### config.mk
export PLATFORM = asap7
export DESIGN_NAME = qmult_seq
export DESIGN_NICKNAME = d
export VERILOG_FILES = /design/src/rtl/fix_mult_pkg.sv /design/src/rtl/qmag_shift_add.sv /design/src/rtl/qmult_seq.sv
export SDC_FILE = /design/constraint.sdc
export NUM_CORES = 1
export LEC_CHECK = 0
export ABC_AREA = 1
export BUFFER_PORTS_ARGS = -buffer_cell BUFx2_ASAP7_75t_R
export CAP_MARGIN = 20
export CELL_PAD_IN_SITES_DETAIL_PLACEMENT = 0
export CELL_PAD_IN_SITES_GLOBAL_PLACEMENT = 1
export CORE_MARGIN = 0.5
export CORE_UTILIZATION = 25
export CORNER = TC
export CTS_BUF_LIST = BUFx2_ASAP7_75t_R BUFx4_ASAP7_75t_R BUFx8_ASAP7_75t_R
export DETAILED_ROUTE_END_ITERATION = 12
export PLACE_DENSITY_LB_ADDON = 0.1
export SYNTH_ARGS = -nofsm -noshare
export SYNTH_HDL_FRONTEND = slang
export SYNTH_SLANG_ARGS = --single-unit
### constraint.sdc
# times in ps, capacitances in fF
create_clock -name clk -period 529 [get_ports clk]
set_input_delay 105.8 -clock clk [delete_from_list [all_inputs] [get_ports clk]]
set_output_delay 105.8 -clock clk [all_outputs]
set_load 2 [all_outputs]
### src/rtl/fix_mult_pkg.sv
// fix_mult_pkg: shared defaults, FSM encoding and counter-width helper for the fix_mult datapath
package fix_mult_pkg;
  localparam int Q_DEF = 8;
  localparam int N_DEF = 16;
  typedef enum logic [1:0] {IDLE, CALC, DONE} state_t;
  function automatic int cnt_w(input int n);
    return (n > 2) ? $clog2(n - 1) : 1;
  endfunction
endpackage

### src/rtl/qmag_shift_add.sv
// qmag_shift_add: unsigned WxW shift-add core, P is the running product through the current bit
module qmag_shift_add #(
  parameter int W = 15
) (
  input  logic           clk,
  input  logic           rst_n,
  input  logic           load,
  input  logic           step,
  input  logic [W-1:0]   a_m,
  input  logic [W-1:0]   b_m,
  output logic [2*W-1:0] P
);
  logic [2*W-1:0] acc, a_sh;
  logic [W-1:0]   b_sh;
  assign P = acc + (b_sh[0] ? a_sh : '0);
  always_ff @(posedge clk or negedge rst_n)
    if (!rst_n) begin
      acc  <= '0;
      a_sh <= '0;
      b_sh <= '0;
    end else if (load) begin
      acc  <= '0;
      a_sh <= {{W{1'b0}}, a_m};
      b_sh <= b_m;
    end else if (step) begin
      acc  <= P;
      a_sh <= a_sh << 1;
      b_sh <= b_sh >> 1;
    end
endmodule

### src/rtl/qmult_seq.sv
// qmult_seq: sequential sign-magnitude Q-format multiplier with saturated and full two's-complement results
module qmult_seq
  import fix_mult_pkg::*;
#(
  parameter int Q = Q_DEF,
  parameter int N = N_DEF
) (
  input  logic           clk,
  input  logic           rst_n,
  input  logic           i_start,
  input  logic [N-1:0]   i_a,
  input  logic [N-1:0]   i_b,
  output logic           o_busy,
  output logic           o_done,
  output logic [N-1:0]   o_result,
  output logic           o_ovf,
  output logic [2*N-1:0] o_product
);
  localparam int CW = cnt_w(N);
  state_t         state, state_nx;
  logic [CW-1:0]  cnt;
  logic           s, load, step, last, ovf;
  logic [2*N-3:0] p;
  logic [N-2:0]   r_m;
  logic [2*N-1:0] prod;
  assign load   = (state == IDLE) && i_start;
  assign step   = (state == CALC);
  assign last   = step && (cnt == CW'(N - 2));
  assign o_busy = (state == CALC);
  assign o_done = (state == DONE);
  qmag_shift_add #(.W(N - 1)) u_core (
    .clk   (clk),
    .rst_n (rst_n),
    .load  (load),
    .step  (step),
    .a_m   (i_a[N-2:0]),
    .b_m   (i_b[N-2:0]),
    .P     (p)
  );
  always_comb begin
    state_nx = load ? CALC : last ? DONE : (state == DONE) ? IDLE : state;
    ovf      = |p[2*N-3:Q+N-1];
    r_m      = ovf ? '1 : p[Q+N-2:Q];
    prod     = s ? ~{2'b00, p} + (2*N)'(1) : {2'b00, p};
  end
  always_ff @(posedge clk or negedge rst_n)
    if (!rst_n) begin
      state     <= IDLE;
      cnt       <= '0;
      s         <= 1'b0;
      o_result  <= '0;
      o_ovf     <= 1'b0;
      o_product <= '0;
    end else begin
      state <= state_nx;
      cnt   <= load ? '0 : step ? cnt + CW'(1) : cnt;
      s     <= load ? i_a[N-1] ^ i_b[N-1] : s;
      if (last) begin
        o_result  <= {s & |r_m, r_m};
        o_ovf     <= ovf;
        o_product <= prod;
      end
    end
endmodule

* After elaboration in Yosys (flattened, before gate mapping) *
Index checks and enable logic that the tools add are counted.

storage, ports and cells
  register bits after elaboration = 131
  input bits = 35
  output and inout bits = 51
  word-level logic and storage cells = 39

operators by class
  add/subtract/negate cells = 3
  equal/unequal tests = 3
  multiplexer cells = 14
  bitwise gates (word level) = 3
  reductions and logical operators = 7

operators by type and width
  kind                   count
  $mux 30                5
  $mux 15                3
  $add 32x1->32 const B  1
  $mux 32                1
  $not 30->32            1
  $add 30x30->30         1
  $reduce_or 15->1       1
  $mux 4                 2
  $reduce_or 7->1        1
  $mux 2                 3
  $add 4x1->4 const B    1
  $eq 4x4->1 const B     1
  $reduce_bool 3->1      1
  $eq 2x1->1 const B     1
  $eq 2x2->1 const B     1
  $logic_and 1x1->1      2
  $logic_not 2->1        1
  $reduce_bool 2->1      1
  $and 1x1->1            1
  $xor 1x1->1            1

* Longest topological paths before layout *
Gate-level depths: netlist of the first run.

  word-level depth = 6
  mapped depth = 22

* By module *
From an unflattened synthesis of the first run, not the netlist that was laid out.

second synthesis, totals
  cell total of the unflattened synthesis = 1279
  area total of the unflattened synthesis = 157.712 µm²

modules (own cells, without submodules)
  module          times used  cells each  area an instance (µm²)  seq. area each (µm²)
  qmag_shift_add  1           839         102.454                 28.431
  qmult_seq       1           440         55.258                  20.849

* Worst setup path after synthesis of the first run *
No wires, ideal clock.

  path kind = reg-to-reg
  start = register u_core.b_sh[0]
  end = register o_product[28]
  setup time = 24.9 ps
  data arrival time = 497.4 ps
  path slack = 6.7 ps
  cell stages (with the launch flop) = 19
  buffers on the path = 2
  period minus slack after synthesis = 522.3 ps
  cell sequence = DFFASRHQNx1 -> BUFx12f -> BUFx12f -> NOR2x2 -> NAND2x1 -> FAx1 -> NOR2x1 -> OAI21x1 -> AOI21x1 -> NAND2x2 -> NOR2x2 -> NAND3x2 -> INVx2 -> AND3x4 -> NAND2x2 -> OAI21x1 -> NAND3x1 -> NAND2x1 -> AOI21x1

between the ends
  cells in the longest elaborated chain, start to end = 5

ends and longest elaborated chain
  element                 line                  source
  from (decl)             qmag_shift_add.sv:14  logic [W-1:0] b_sh;
  from (signal assigned)  qmag_shift_add.sv:24  b_sh <= b_m;
  from (signal assigned)  qmag_shift_add.sv:28  b_sh <= b_sh >> 1;
  $mux 30 *               qmag_shift_add.sv:15  assign P = acc + (b_sh[0] ? a_sh : '0);
  $add 30x30->30 *        qmag_shift_add.sv:15
  $not 30->32             qmult_seq.sv:44       prod = s ? ~{2'b00, p} + (2*N)'(1) : {2'b00, p};
  $add 32x1->32           qmult_seq.sv:44
  $mux 32 *               qmult_seq.sv:44
  to (signal assigned)    qmult_seq.sv:61       o_product <= prod;
  to (decl)               qmult_seq.sv:17       output logic [2*N-1:0] o_product

Mark *: on every way between the ends. The rest lies on a longest branch, timed or not.
A chain may end at the register's enable or synchronous reset.

* Final worst setup path of the first run *
  start = register u_core.b_sh[0]
  end = register o_product[23]

Same word-level chain as after synthesis.

==> impl_metrics.xml, run 1 <==
<?xml version="1.0" encoding="UTF-8"?>
<metrics>
  <group name="global_route">
    <metric name="grt_pass1_vias" unit="">9313</metric>
    <metric name="grt_first_pass_wirelength" unit="µm">5520</metric>
    <metric name="pin_count_of_the_biggest_net_entering_global_routing" unit="">77</metric>
    <metric name="globalRouteOverflowTotal" unit="">0</metric>
    <metric name="groute.usage.overall" unit="%">7.49</metric>
  </group>
  <group name="yosys">
    <metric name="yosysSeqAreaShare" unit="%">34.9</metric>
    <metric name="postSynthRegisterBits" unit="">130</metric>
    <metric name="synth_warn" unit="">1</metric>
    <metric name="synth_cell_types" unit="">42</metric>
    <metric name="dominant_synthesized_flop_cell" unit="">DFFASRHQNx1</metric>
    <metric name="syn-mean-instance-area" unit="µm²">0.130</metric>
    <metric name="syn-instance-count" unit="">1086</metric>
    <metric name="synth_area" unit="µm²">141</metric>
    <metric name="synth_async_reset_ratio" unit="%">100</metric>
  </group>
  <group name="setup_path">
    <metric name="cp.buffers_inverters" unit="">4</metric>
    <metric name="worst_setup_path_startpoint" unit="">u_core.b_sh[0]</metric>
    <metric name="crit_path_max_incr_delay" unit="ps">61</metric>
    <metric name="critPathMaxFanout" unit="">17</metric>
    <metric name="worstSetupEndpointType" unit="">flop</metric>
    <metric name="critPathSlowestCell" unit="">DFFASRHQNx1</metric>
    <metric name="critPathRequiredTime" unit="ps">577</metric>
    <metric name="setup.worst_path.start_class" unit="">flop</metric>
    <metric name="reg2reg_from" unit="">u_core.b_sh[0]</metric>
    <metric name="worst-endpoint-arrival" unit="ps">554</metric>
    <metric name="path_class" unit="">flop to flop</metric>
    <metric name="path_common_cell" unit="">NAND2x1</metric>
    <metric name="crit_path_cell_trace" unit="">BUFx6f -&gt; BUFx6f -&gt; OR3x1 -&gt; NAND2x2 -&gt; NOR2x2 -&gt; AND2x2 -&gt; NAND2x1 -&gt; NAND2x1 -&gt; INVx1 -&gt; OAI21x1 -&gt; XOR2x2 -&gt; NAND2x1 -&gt; INVx1 -&gt; AND2x2 -&gt; NOR2x1 -&gt; OR2x2 -&gt; XOR2x1 -&gt; OAI21x1</metric>
    <metric name="critPathTopFamily" unit="">simple AND/OR/NAND/NOR gates</metric>
  </group>
  <group name="routing">
    <metric name="detailedRoute.firstIterationViolations" unit="">225</metric>
    <metric name="detailroute.wirelength.m4" unit="µm">176</metric>
    <metric name="num_vias" unit="">10100</metric>
    <metric name="m3WireLength" unit="µm">1710</metric>
    <metric name="drt_first_pass_iters" unit="">4</metric>
    <metric name="m2Wirelength" unit="µm">1710</metric>
    <metric name="dr_drc_count" unit="">0</metric>
    <metric name="postRouteWirelength" unit="µm">3660</metric>
    <metric name="routed_wire_per_std_cell" unit="µm">2.41</metric>
    <metric name="drt.antenna.violating_nets" unit="">0</metric>
    <metric name="drt-vias-per-instance" unit="">6.64</metric>
  </group>
  <group name="sta">
    <metric name="final_max_slew_viol_count" unit="">30</metric>
    <metric name="max_freq" unit="MHz">1980</metric>
    <metric name="fin_setup_tns" unit="ps">0</metric>
    <metric name="timing_hold_violations_final" unit="">0</metric>
    <metric name="setup_viol_count_final" unit="">0</metric>
    <metric name="finalCritPeriodShare" unit="%">95.7</metric>
    <metric name="maxSlewHeadroom" unit="%">-7.97</metric>
    <metric name="final.min_clock_period" unit="ps">506</metric>
    <metric name="finClkSkew" unit="ps">7.28</metric>
    <metric name="setup_repair_after_global_routing_missed_its_margin" unit="">false</metric>
    <metric name="least_margin_pin_slew" unit="ps">345</metric>
  </group>
  <group name="die">
    <metric name="die_height" unit="µm">24.8</metric>
    <metric name="die_area" unit="µm²">613</metric>
    <metric name="start_util" unit="%">25.3</metric>
    <metric name="std_cell_rows" unit="">87</metric>
    <metric name="floorplan.core_area" unit="µm²">557</metric>
    <metric name="boundaryPins" unit="">86</metric>
    <metric name="die-width" unit="µm">24.8</metric>
  </group>
  <group name="clocking">
    <metric name="cts_root_buffer" unit="">BUFx8</metric>
    <metric name="cts_tree" unit="">built</metric>
    <metric name="cts_inserted_buffers" unit="">17</metric>
    <metric name="clock_tree.buffer_depth" unit="">2</metric>
    <metric name="clkLatencyLatePin" unit="ps">71</metric>
    <metric name="h_tree_levels" unit="">4</metric>
    <metric name="cts.hold.buffers_added" unit="">0</metric>
    <metric name="cts_sink_cnt" unit="">130</metric>
    <metric name="clk_pin_slew" unit="ps">18</metric>
  </group>
  <group name="pwr">
    <metric name="ir_worst_vdd" unit="mV">2.40</metric>
    <metric name="static-leakage-power" unit="µW">0.117</metric>
    <metric name="total_power" unit="µW">2150</metric>
    <metric name="cellPowerDensity" unit="mW/mm²">13100</metric>
  </group>
  <group name="job">
    <metric name="cap_viol_max_count" unit="">0</metric>
  </group>
  <group name="placed_design">
    <metric name="post_place_cell_area" unit="µm²">158</metric>
    <metric name="hpwlAfterDp" unit="µm">2830</metric>
    <metric name="placement.io_buffers" unit="">85</metric>
    <metric name="gp_congestion" unit="">0.563</metric>
    <metric name="inst_count_dp" unit="">1470</metric>
  </group>
  <group name="cells_and_area">
    <metric name="area_delta_synth_final" unit="%">16.7</metric>
    <metric name="drive_gt1_share" unit="%">27.7</metric>
    <metric name="post-route-cell-area" unit="µm²">165</metric>
    <metric name="nNetsFinal" unit="">1368</metric>
    <metric name="final_cells" unit="">1519</metric>
    <metric name="n_antenna_cell" unit="">0</metric>
  </group>
  <group name="run_status">
    <metric name="violated_checks" unit="">slew limit</metric>
    <metric name="outcome" unit="">finished with violations</metric>
  </group>
  <group name="worst_hold_path">
    <metric name="hp-class" unit="">input pin to async pin</metric>
  </group>
</metrics>
[sequential cells by signal, indices dropped and copies added, names as in the netlist]
register and count:
u_core.acc 30, o_product 31, o_result 16, state 2
u_core.a_sh 30, o_ovf 1, u_core.b_sh 15, s 1
cnt 4
[cells in the final DEF (no fill, tap or decap), types with 3 or more instances in the layout]
cell,instances
INVx2,11
BUFx8,17
OR3x2,7
OAI22x1,4
AOI21x1,55
NOR2x1,87
AND3x1,41
AO21x1,72
NAND3x2,3
INVx4,4
NAND2x1,67
OA21x2,26
BUFx6f,3
INVx1,210
TIEHIx1,130
BUFx2,85
INVx5,5
CKINVDCx5p33,3
XOR2x2,50
AND2x2,22
DFFASRHQNx1,130
OR3x1,8
AO32x1,43
XNOR2x2,8
NAND3x1,10
AO221x1,28
INVx3,3
OAI21x1,73
NOR2x2,25
BUFx3,54
NAND2x2,35
NOR3x1,6
[worst paths after layout]
check / depth (start not counted) / endpoint / slack (ps)
min: 1 / u_core.b_sh[2] / 50
max reg2reg: 18 / o_product[23] / 23
min reg2reg: 1 / o_product[4] / 57
min in group clk: 2 / u_core.b_sh[14] / 56
max in group asynchronous: 2 / u_core.acc[7] / 276
max: 18 / o_product[23] / 23
[worst register-to-register path, delay by kind of cell, from the launching register on]
kind	cells	stage delay (ps)
buffers and inverters	4	80
xor gates and xnor gates	2	66
DFF	1	61
and+or+nand+nor	10	253
AOI/OAI and AO/OA	2	25
[layer usage]
metal | global-route usage (%) | share of wire [%] | vias to the layer above
M7 | 0 | 0 | -
M6 | 0 | 0 | 0
M5 | 1.63 | 1.8 | 0
M4 | 2.25 | 4.8 | 54
M3 | 13.8 | 47 | 323
M2 | 19.0 | 47 | 5822
M1 | - | - | 3892
[cells in the mapped netlist (4+ instances only)]
master	number	area, µm²
BUFx12f	5	1.31
OR3x2	6	0.612
XNOR2x2	8	1.28
BUFx2	38	2.77
NOR2x2	21	3.06
AO32x1	43	5.02
NOR2x1	91	7.96
INVx2	7	0.408
NAND2x2	28	4.08
INVx1	211	9.23
NAND3x1	10	1.60
AND3x1	41	3.59
AND2x2	22	1.92
OR3x1	9	0.787
AO221x1	28	4.08
NOR3x1	6	0.962
DFFASRHQNx1	130	49.3
OAI21x1	73	8.51
XOR2x2	50	8.02
OA21x2	26	2.65
AOI21x1	55	6.42
AO21x1	73	6.39
OAI22x1	4	0.583
NAND2x1	73	6.39
[cell type report]
| cell class | instances | area (µm²) |
|---|---|---|
| tap | 174 | 5.07 |
| fill | 2722 | 392 |
| inverter | 222 | 9.97 |
| timing repair buffer | 143 | 11.6 |
| clock buffer | 18 | 3.05 |
| sequential | 130 | 49.3 |
| tie | 130 | 5.69 |
| multi-input combinational | 688 | 78.2 |
| clock inverter | 14 | 1.90 |
[report_power, final]
group / leakage, µW / switching [µW] / internal, µW / total, µW
Clock: 0.00563 / 134 / 124 / 258
Sequential: 0.0211 / 79.1 / 441 / 520
Combinational: 0.0904 / 799 / 576 / 1380
Total: 0.117 / 1010 / 1140 / 2150
[kinds of logic after synthesis]
kind of cell	after synthesis	synth area share [%]
adder cells (fa/ha/maj)	1	0.145
flip-flops	130	34.9
AO/OA/AOI/OAI	309	24.5
AND/OR/NAND/NOR	316	23.2
other	1	0.0310
XOR/XNOR	61	6.96
buffers and inverters	268	10.2
[what timing repair did]
item / CTS / global route
setup buffers: 0 / 16
resized for setup: 0 / 12
setup endpoints to repair: 0 / 21
[metrics by stage]
step                      worst slack (ps)  utilization, %  hold WS (ps)
after floorplan                       6.72               -          54.7
after global placement                8.99            28.3          57.2
after detailed placement              7.55            28.3          58.0
after CTS                             5.67            29.2          49.6
after global routing                 0.136            29.6          49.1
final                                 22.9            29.6          50.4
(Power assumes the default switching activity.)
==> run 2, diff against run 1 <==
- BUFFER_PORTS_ARGS: -buffer_cell BUFx2_ASAP7_75t_R -> not set
- DONT_BUFFER_PORTS: not set -> 1
- REMOVE_ABC_BUFFERS: not set -> 1
==> run 2 against run 1 <==
  * The flow now finishes without violations
  * Sequential power shrank 0.8%
  * Worst hold slack worse by 38 ps
  * Worst setup slack improved by 2.0 ps
  * Non-clock buffer count is 90 lower
  * Cell count is 5.9% lower
  * Die area unchanged
  * Core utilization decreased by 1.2 points
  * Fmax rose by 0.40%
  * Final area is 4.0% lower
  * Count of clock-buffer cells in the layout is 1 higher
  * Critical path type unchanged
==> impl_metrics.xml, run 2 (synthesis gave the netlist of run 1 again) <==
<?xml version="1.0" encoding="UTF-8"?>
<metrics>
  <group name="clocking">
    <metric name="h_tree_levels" unit="">4</metric>
    <metric name="cts_sink_cnt" unit="">130</metric>
    <metric name="clkLatencyLatePin" unit="ps">70</metric>
    <metric name="cts.hold.buffers_added" unit="">0</metric>
    <metric name="clk_pin_slew" unit="ps">16</metric>
    <metric name="cts_root_buffer" unit="">BUFx8</metric>
    <metric name="cts_inserted_buffers" unit="">17</metric>
    <metric name="cts_tree" unit="">built</metric>
    <metric name="clock_tree.buffer_depth" unit="">2</metric>
  </group>
  <group name="setup_path">
    <metric name="setup.worst_path.start_class" unit="">flop</metric>
    <metric name="cp.buffers_inverters" unit="">5</metric>
    <metric name="path_class" unit="">flop to flop</metric>
    <metric name="worst-endpoint-arrival" unit="ps">553</metric>
    <metric name="crit_path_max_incr_delay" unit="ps">60</metric>
    <metric name="critPathSlowestCell" unit="">DFFASRHQNx1</metric>
    <metric name="crit_path_cell_trace" unit="">BUFx6f -&gt; BUFx12f -&gt; OR3x2 -&gt; NAND2x2 -&gt; BUFx3 -&gt; OAI21x1 -&gt; AOI21x1 -&gt; OA21x2 -&gt; INVx1 -&gt; OAI21x1 -&gt; NAND2x2 -&gt; INVx1 -&gt; NAND2x1 -&gt; NOR2x1 -&gt; AND2x2 -&gt; AOI21x1 -&gt; XNOR2x1 -&gt; AOI21x1</metric>
    <metric name="critPathTopFamily" unit="">simple AND/OR/NAND/NOR gates</metric>
    <metric name="critPathRequiredTime" unit="ps">578</metric>
    <metric name="path_common_cell" unit="">AOI21x1</metric>
    <metric name="critPathMaxFanout" unit="">18</metric>
    <metric name="worstSetupEndpointType" unit="">flop</metric>
  </group>
  <group name="global_route">
    <metric name="pin_count_of_the_biggest_net_entering_global_routing" unit="">131</metric>
    <metric name="groute.usage.overall" unit="%">7.36</metric>
    <metric name="grt_pass1_vias" unit="">8875</metric>
    <metric name="grt_first_pass_wirelength" unit="µm">5380</metric>
    <metric name="globalRouteOverflowTotal" unit="">0</metric>
  </group>
  <group name="cells_and_area">
    <metric name="drive_gt1_share" unit="%">22.4</metric>
    <metric name="largest_register_ffs" unit="">31</metric>
    <metric name="final_common_cell" unit="">INVx1</metric>
    <metric name="reg_top3" unit="">o_product x31, u_core.a_sh x30, u_core.acc x30</metric>
    <metric name="post-route-cell-area" unit="µm²">158</metric>
    <metric name="n_antenna_cell" unit="">0</metric>
    <metric name="nNetsFinal" unit="">1278</metric>
    <metric name="final_cells" unit="">1429</metric>
    <metric name="area_delta_synth_final" unit="%">12.0</metric>
    <metric name="regMostFlops" unit="">o_product</metric>
    <metric name="commonest_non_fill_non_tap_cells_in_the_layout" unit="">209 x INVx1, 130 x DFFASRHQNx1, 130 x TIEHIx1</metric>
  </group>
  <group name="routing">
    <metric name="m3WireLength" unit="µm">1660</metric>
    <metric name="num_vias" unit="">9582</metric>
    <metric name="m2Wirelength" unit="µm">1720</metric>
    <metric name="detailroute.wirelength.m4" unit="µm">182</metric>
    <metric name="detailedRoute.firstIterationViolations" unit="">198</metric>
    <metric name="drt-vias-per-instance" unit="">6.71</metric>
    <metric name="drt_first_pass_iters" unit="">6</metric>
    <metric name="postRouteWirelength" unit="µm">3640</metric>
    <metric name="routed_wire_per_std_cell" unit="µm">2.55</metric>
    <metric name="drt.antenna.violating_nets" unit="">0</metric>
    <metric name="dr_drc_count" unit="">0</metric>
  </group>
  <group name="die">
    <metric name="die_area" unit="µm²">613</metric>
    <metric name="floorplan.core_area" unit="µm²">557</metric>
    <metric name="boundaryPins" unit="">86</metric>
    <metric name="die-width" unit="µm">24.8</metric>
    <metric name="std_cell_rows" unit="">87</metric>
    <metric name="die_height" unit="µm">24.8</metric>
    <metric name="start_util" unit="%">25.3</metric>
  </group>
  <group name="sta">
    <metric name="final_max_slew_viol_count" unit="">0</metric>
    <metric name="finalCritPeriodShare" unit="%">95.3</metric>
    <metric name="worst_hold_slack" unit="ps">12.2</metric>
    <metric name="final.min_clock_period" unit="ps">504</metric>
    <metric name="least_margin_pin_slew" unit="ps">250</metric>
    <metric name="max_freq" unit="MHz">1980</metric>
    <metric name="timing_hold_violations_final" unit="">0</metric>
    <metric name="setup_viol_count_final" unit="">0</metric>
    <metric name="maxSlewHeadroom" unit="%">22.0</metric>
    <metric name="finClkSkew" unit="ps">6.46</metric>
  </group>
  <group name="placed_design">
    <metric name="gp_congestion" unit="">0.550</metric>
    <metric name="post_place_cell_area" unit="µm²">151</metric>
    <metric name="inst_count_dp" unit="">1383</metric>
    <metric name="hpwlAfterDp" unit="µm">2740</metric>
    <metric name="placement.io_buffers" unit="">0</metric>
  </group>
  <group name="pwr">
    <metric name="part_of_the_power_in_the_clock_network" unit="%">12.4</metric>
    <metric name="static-leakage-power" unit="µW">0.111</metric>
    <metric name="ir_worst_vdd" unit="mV">4.36</metric>
    <metric name="power.net_switching" unit="µW">982</metric>
    <metric name="share_comb_of_total_power" unit="%">62.7</metric>
    <metric name="p_int" unit="µW">1100</metric>
    <metric name="total_power" unit="µW">2080</metric>
    <metric name="cellPowerDensity" unit="mW/mm²">13100</metric>
    <metric name="pwr-share-seq" unit="%">24.9</metric>
    <metric name="switching_share" unit="%">47.3</metric>
  </group>
  <group name="run_status">
    <metric name="outcome" unit="">complete, no violations</metric>
  </group>
  <group name="job">
    <metric name="cap_viol_max_count" unit="">0</metric>
  </group>
  <group name="worst_hold_path">
    <metric name="hp-class" unit="">input pin to async pin</metric>
  </group>
</metrics>
-- run 2: cell types whose count changed in the layout (fill, tap and decap cells not counted), moves of 2 or more --
cell and delta:
INVx3 +2, CKINVDCx5p33 -2, BUFx8 +2, NAND2x1 +2
INVx5 -2, NAND2x2 -2, BUFx2 -85, BUFx3 -8
INVx2 +3, BUFx6f +2
-- run 2: final timing paths --
path,slack [ps],start,depth (start not counted),end
max in group asynchronous,401,rst_n,1,u_core.acc[14]
worst max-delay path,25,u_core.b_sh[0],18,o_product[26]
min in group clk,42,i_a[0],1,u_core.a_sh[0]
worst max register to register,25,u_core.b_sh[0],18,o_product[26]
worst min register to register,57,o_result[14],1,o_result[14]
worst min-delay path,12,rst_n,0,u_core.b_sh[3]
-- run 2: worst reg2reg max path: stages, from the launching register on --
cell and delay (ps):
DFFASRHQNx1 60, BUFx6f 29, BUFx12f 24, OR3x2 59, NAND2x2 27, BUFx3 24
OAI21x1 14, AOI21x1 22, OA21x2 29, INVx1 11, OAI21x1 18, NAND2x2 18
INVx1 22, NAND2x1 19, NOR2x1 28, AND2x2 29, AOI21x1 13, XNOR2x1 27
AOI21x1 13
-- run 2: what timing repair did --
| action | in CTS | in global routing |
|---|---|---|
| endpoints found under the setup margin | 5 | 27 |
| endpoints found under the hold margin | 0 | 0 |
| setup buffers | 1 | 11 |
| cloned | 0 | 1 |
| gates resized for setup | 0 | 11 |
| pin swaps | 1 | 24 |
-- run 2: power by group through the flow --
| stage | logic (µW) | registers, µW | clock network, µW |
|---|---|---|---|
| final | 1300 | 516 | 259 |
| after global routing | 1390 | 525 | 277 |
| after CTS | 1290 | 518 | 267 |
| after detailed placement | 1290 | 524 | 0 |
| after global placement | 1290 | 524 | 0 |
| after floorplan | 1030 | 547 | 0 |
-- run 2: layer usage --
layer  GRT usage, %  up-vias
M3             13.4      277
M1                -     3713
M5             1.91        2
M7                0        -
M4             2.19       66
M2             18.6     5524
M6                0        0
-- run 2: per-stage QoR --
step	setup WS (ps)	utilization, %	setup TNS, ps
floorplan	-165	-	-5962
global placement	4.03	27.2	0
detailed placement	3.66	27.2	0
CTS	1.91	28.0	0
global route	-0.717	28.4	-0.773
finish	24.9	28.4	0
-- run 2: area by class of cell --
| class | instances | area (µm²) |
|---|---|---|
| Clock buffer | 19 | 3.32 |
| Multi-Input combinational cell | 688 | 78.0 |
| Tap cell | 174 | 5.07 |
| Clock inverter | 13 | 1.22 |
| Fill cell | 2703 | 399 |
| Sequential cell | 130 | 49.3 |
| Timing Repair Buffer | 53 | 5.45 |
| Tie cell | 130 | 5.69 |
| Inverter | 222 | 9.99 |
==> run 3, diff against run 2 <==
==> constraint.sdc (replaced) <==
# times in ps, capacitances in fF
create_clock -name clk -period 529 [get_ports clk]
set_input_delay 105.8 -clock clk [delete_from_list [all_inputs] [get_ports clk]]
set_output_delay 105.8 -clock clk [all_outputs]
set_load 5 [all_outputs]
==> run 3 against run 2 <==
  * Final area is 0.35% lower
  * Cell count is 0.14% lower
  * Sequential power hardly changed
  * Clock skew is 1.3 ps lower
  * Clock power is 2% higher
  * Core utilization is 0.099 points lower
  * Sequential cell count stayed put
  * Total power is 3.3% higher
  * Non-clock buffer count is 2 lower
  * First-iteration DRC count is 2.5% higher
  * Via count hardly changed
  * Worst setup slack worse by 6.4 ps
  * Critical path type unchanged
  * Critical endpoint is now o_product[23]
  * Largest power group unchanged
==> impl_metrics.xml, run 3 (synthesis gave the netlist of run 1 again) <==
<?xml version="1.0" encoding="UTF-8"?>
<metrics>
  <group name="routing">
    <metric name="detailroute.wirelength.m4" unit="µm">212</metric>
    <metric name="dr_drc_count" unit="">0</metric>
    <metric name="m2Wirelength" unit="µm">1680</metric>
    <metric name="drt_first_pass_iters" unit="">4</metric>
    <metric name="drt.antenna.violating_nets" unit="">0</metric>
    <metric name="detailedRoute.firstIterationViolations" unit="">203</metric>
    <metric name="drt-vias-per-instance" unit="">6.71</metric>
    <metric name="postRouteWirelength" unit="µm">3620</metric>
    <metric name="routed_wire_per_std_cell" unit="µm">2.54</metric>
    <metric name="m3WireLength" unit="µm">1640</metric>
    <metric name="num_vias" unit="">9575</metric>
  </group>
  <group name="setup_path">
    <metric name="critPathMaxFanout" unit="">17</metric>
    <metric name="path_class" unit="">flop to flop</metric>
    <metric name="worstSetupEndpointType" unit="">flop</metric>
    <metric name="crit_path_max_incr_delay" unit="ps">60</metric>
    <metric name="path_common_cell" unit="">OAI21x1</metric>
    <metric name="worst-endpoint-arrival" unit="ps">555</metric>
    <metric name="setup.worst_path.start_class" unit="">flop</metric>
    <metric name="worst_setup_path_startpoint" unit="">u_core.b_sh[0]</metric>
    <metric name="critPathSlowestCell" unit="">DFFASRHQNx1</metric>
    <metric name="reg2reg_from" unit="">u_core.b_sh[0]</metric>
    <metric name="critPathRequiredTime" unit="ps">574</metric>
    <metric name="crit_path_cell_trace" unit="">BUFx6f -&gt; BUFx4f -&gt; OR3x2 -&gt; NAND2x2 -&gt; NOR2x2 -&gt; INVx1 -&gt; OAI21x1 -&gt; INVx1 -&gt; OAI21x1 -&gt; AOI21x1 -&gt; XOR2x2 -&gt; NOR2x1 -&gt; AND2x2 -&gt; NOR2x1 -&gt; OR2x2 -&gt; XOR2x1 -&gt; OAI21x1</metric>
  </group>
  <group name="cells_and_area">
    <metric name="reg_top3" unit="">o_product x31, u_core.a_sh x30, u_core.acc x30</metric>
    <metric name="total_area_of_multi_input_combinational_cells" unit="µm²">78.0</metric>
    <metric name="post-route-cell-area" unit="µm²">158</metric>
    <metric name="commonest_non_fill_non_tap_cells_in_the_layout" unit="">210 x INVx1, 130 x DFFASRHQNx1, 130 x TIEHIx1</metric>
    <metric name="nNetsFinal" unit="">1276</metric>
    <metric name="n_antenna_cell" unit="">0</metric>
    <metric name="area_delta_synth_final" unit="%">11.6</metric>
    <metric name="regMostFlops" unit="">o_product</metric>
    <metric name="drive_gt1_share" unit="%">22.3</metric>
    <metric name="final_cells" unit="">1427</metric>
    <metric name="largest_register_ffs" unit="">31</metric>
    <metric name="sequential_cell_area" unit="µm²">49.3</metric>
    <metric name="utilization" unit="%">28.3</metric>
    <metric name="fillers" unit="">2706</metric>
    <metric name="final_common_cell" unit="">INVx1</metric>
  </group>
  <group name="sta">
    <metric name="final.min_clock_period" unit="ps">511</metric>
    <metric name="setup_slack" unit="ps">18.5</metric>
    <metric name="setup_viol_count_final" unit="">0</metric>
    <metric name="finClkSkew" unit="ps">5.19</metric>
    <metric name="finalCritPeriodShare" unit="%">96.5</metric>
    <metric name="least_margin_pin_slew" unit="ps">251</metric>
    <metric name="timing_hold_violations_final" unit="">0</metric>
    <metric name="maxSlewHeadroom" unit="%">21.7</metric>
    <metric name="max_freq" unit="MHz">1960</metric>
    <metric name="setup_repair_after_global_routing_missed_its_margin" unit="">false</metric>
    <metric name="final_max_slew_viol_count" unit="">0</metric>
  </group>
  <group name="pwr">
    <metric name="power.net_switching" unit="µW">1050</metric>
    <metric name="part_of_the_power_in_the_clock_network" unit="%">12.3</metric>
    <metric name="ir_worst_vdd" unit="mV">3.30</metric>
    <metric name="switching_share" unit="%">48.9</metric>
    <metric name="cellPowerDensity" unit="mW/mm²">13600</metric>
    <metric name="share_comb_of_total_power" unit="%">63.5</metric>
    <metric name="p_int" unit="µW">1100</metric>
    <metric name="pwr-share-seq" unit="%">24.2</metric>
    <metric name="static-leakage-power" unit="µW">0.110</metric>
  </group>
  <group name="clocking">
    <metric name="clk_pin_slew" unit="ps">17</metric>
    <metric name="cts_root_buffer" unit="">BUFx8</metric>
    <metric name="cts.hold.buffers_added" unit="">0</metric>
    <metric name="cts_tree" unit="">built</metric>
    <metric name="cts_inserted_buffers" unit="">17</metric>
    <metric name="cts_sink_cnt" unit="">130</metric>
    <metric name="clock_tree.buffer_depth" unit="">2</metric>
    <metric name="h_tree_levels" unit="">4</metric>
    <metric name="clkLatencyLatePin" unit="ps">69</metric>
  </group>
  <group name="global_route">
    <metric name="pin_count_of_the_biggest_net_entering_global_routing" unit="">131</metric>
    <metric name="grt_pass1_vias" unit="">8780</metric>
    <metric name="grt_first_pass_wirelength" unit="µm">5360</metric>
    <metric name="globalRouteOverflowTotal" unit="">0</metric>
    <metric name="groute.usage.overall" unit="%">7.35</metric>
  </group>
  <group name="placed_design">
    <metric name="placement.io_buffers" unit="">0</metric>
    <metric name="inst_count_dp" unit="">1382</metric>
    <metric name="hpwlAfterDp" unit="µm">2740</metric>
    <metric name="post_place_cell_area" unit="µm²">151</metric>
    <metric name="dp_slack" unit="ps">0.0234</metric>
    <metric name="gp_congestion" unit="">0.555</metric>
  </group>
  <group name="die">
    <metric name="floorplan.core_area" unit="µm²">557</metric>
    <metric name="boundaryPins" unit="">86</metric>
    <metric name="start_util" unit="%">25.3</metric>
    <metric name="die-width" unit="µm">24.8</metric>
    <metric name="die_height" unit="µm">24.8</metric>
    <metric name="std_cell_rows" unit="">87</metric>
    <metric name="die_area" unit="µm²">613</metric>
  </group>
  <group name="run_status">
    <metric name="outcome" unit="">complete, no violations</metric>
  </group>
  <group name="job">
    <metric name="cap_viol_max_count" unit="">0</metric>
  </group>
  <group name="worst_hold_path">
    <metric name="hp-class" unit="">input pin to async pin</metric>
  </group>
</metrics>
## run 3: per-stage QoR
step	setup TNS, ps	hold slack (ps)	total power (µW)
after floorplan	-5962	54.8	1640
after global placement	0	57.1	1870
after detailed placement	0	57.5	1880
after CTS	0	18.2	2140
after global routing	0	18.6	2250
final	0	26.1	2150
## run 3: area by class of cell
cell class / count / share of cell area [%]
multi-input cells: 688 / 49.6
flip-flops and latches: 130 / 31.3
inverters: 222 / 6.33
tie cells: 130 / 3.61
well taps: 174 / 3.22
repair buffers: 51 / 3.04
clock buffers: 18 / 2.00
clock inverters: 14 / 0.963
## run 3: worst paths after layout
| path | end | slack, ps | cells after the start |
|---|---|---|---|
| max in group asynchronous | o_result[3] | 436 | 0 |
| setup / recovery | o_product[23] | 18 | 17 |
| hold reg to reg | o_result[14] | 56 | 1 |
| min in group clk | u_core.b_sh[14] | 41 | 1 |
| setup reg to reg | o_product[23] | 18 | 17 |
| hold / removal | u_core.acc[22] | 26 | 0 |
## run 3: what timing repair did
action | 4_1_cts | 5_1_grt
setup buffers | 1 | 11
pin swaps | 1 | 14
gates cloned | 0 | 1
endpoints found under the setup margin | 2 | 27
gates resized for setup | 0 | 11
## run 3: per-layer routing
metal,GRT usage [%],part of all wire [%],vias to the layer above
M1,-,-,3706
M7,0,0,-
M6,0,0,0
M4,2.38,5.9,66
M3,13.3,45,327
M2,18.5,47,5476
M5,2.01,2.3,0
## run 3: worst max-delay path, delay by kind of cell (launching register included)
kind                      cells  cell delay, ps
AOI/OAI and AO/OA             4              61
xor gates and xnor gates      2              65
buffers and inverters         4              91
DFF                           1              60
and+or+nand+nor               7             196
## run 3: power groups by stage
stage / registers [µW] / clock network (µW) / logic, µW
floorplan: 547 / 0 / 1090
detailed placement: 528 / 0 / 1350
global placement: 528 / 0 / 1350
finish: 519 / 265 / 1360
CTS: 521 / 272 / 1350
global route: 528 / 282 / 1440
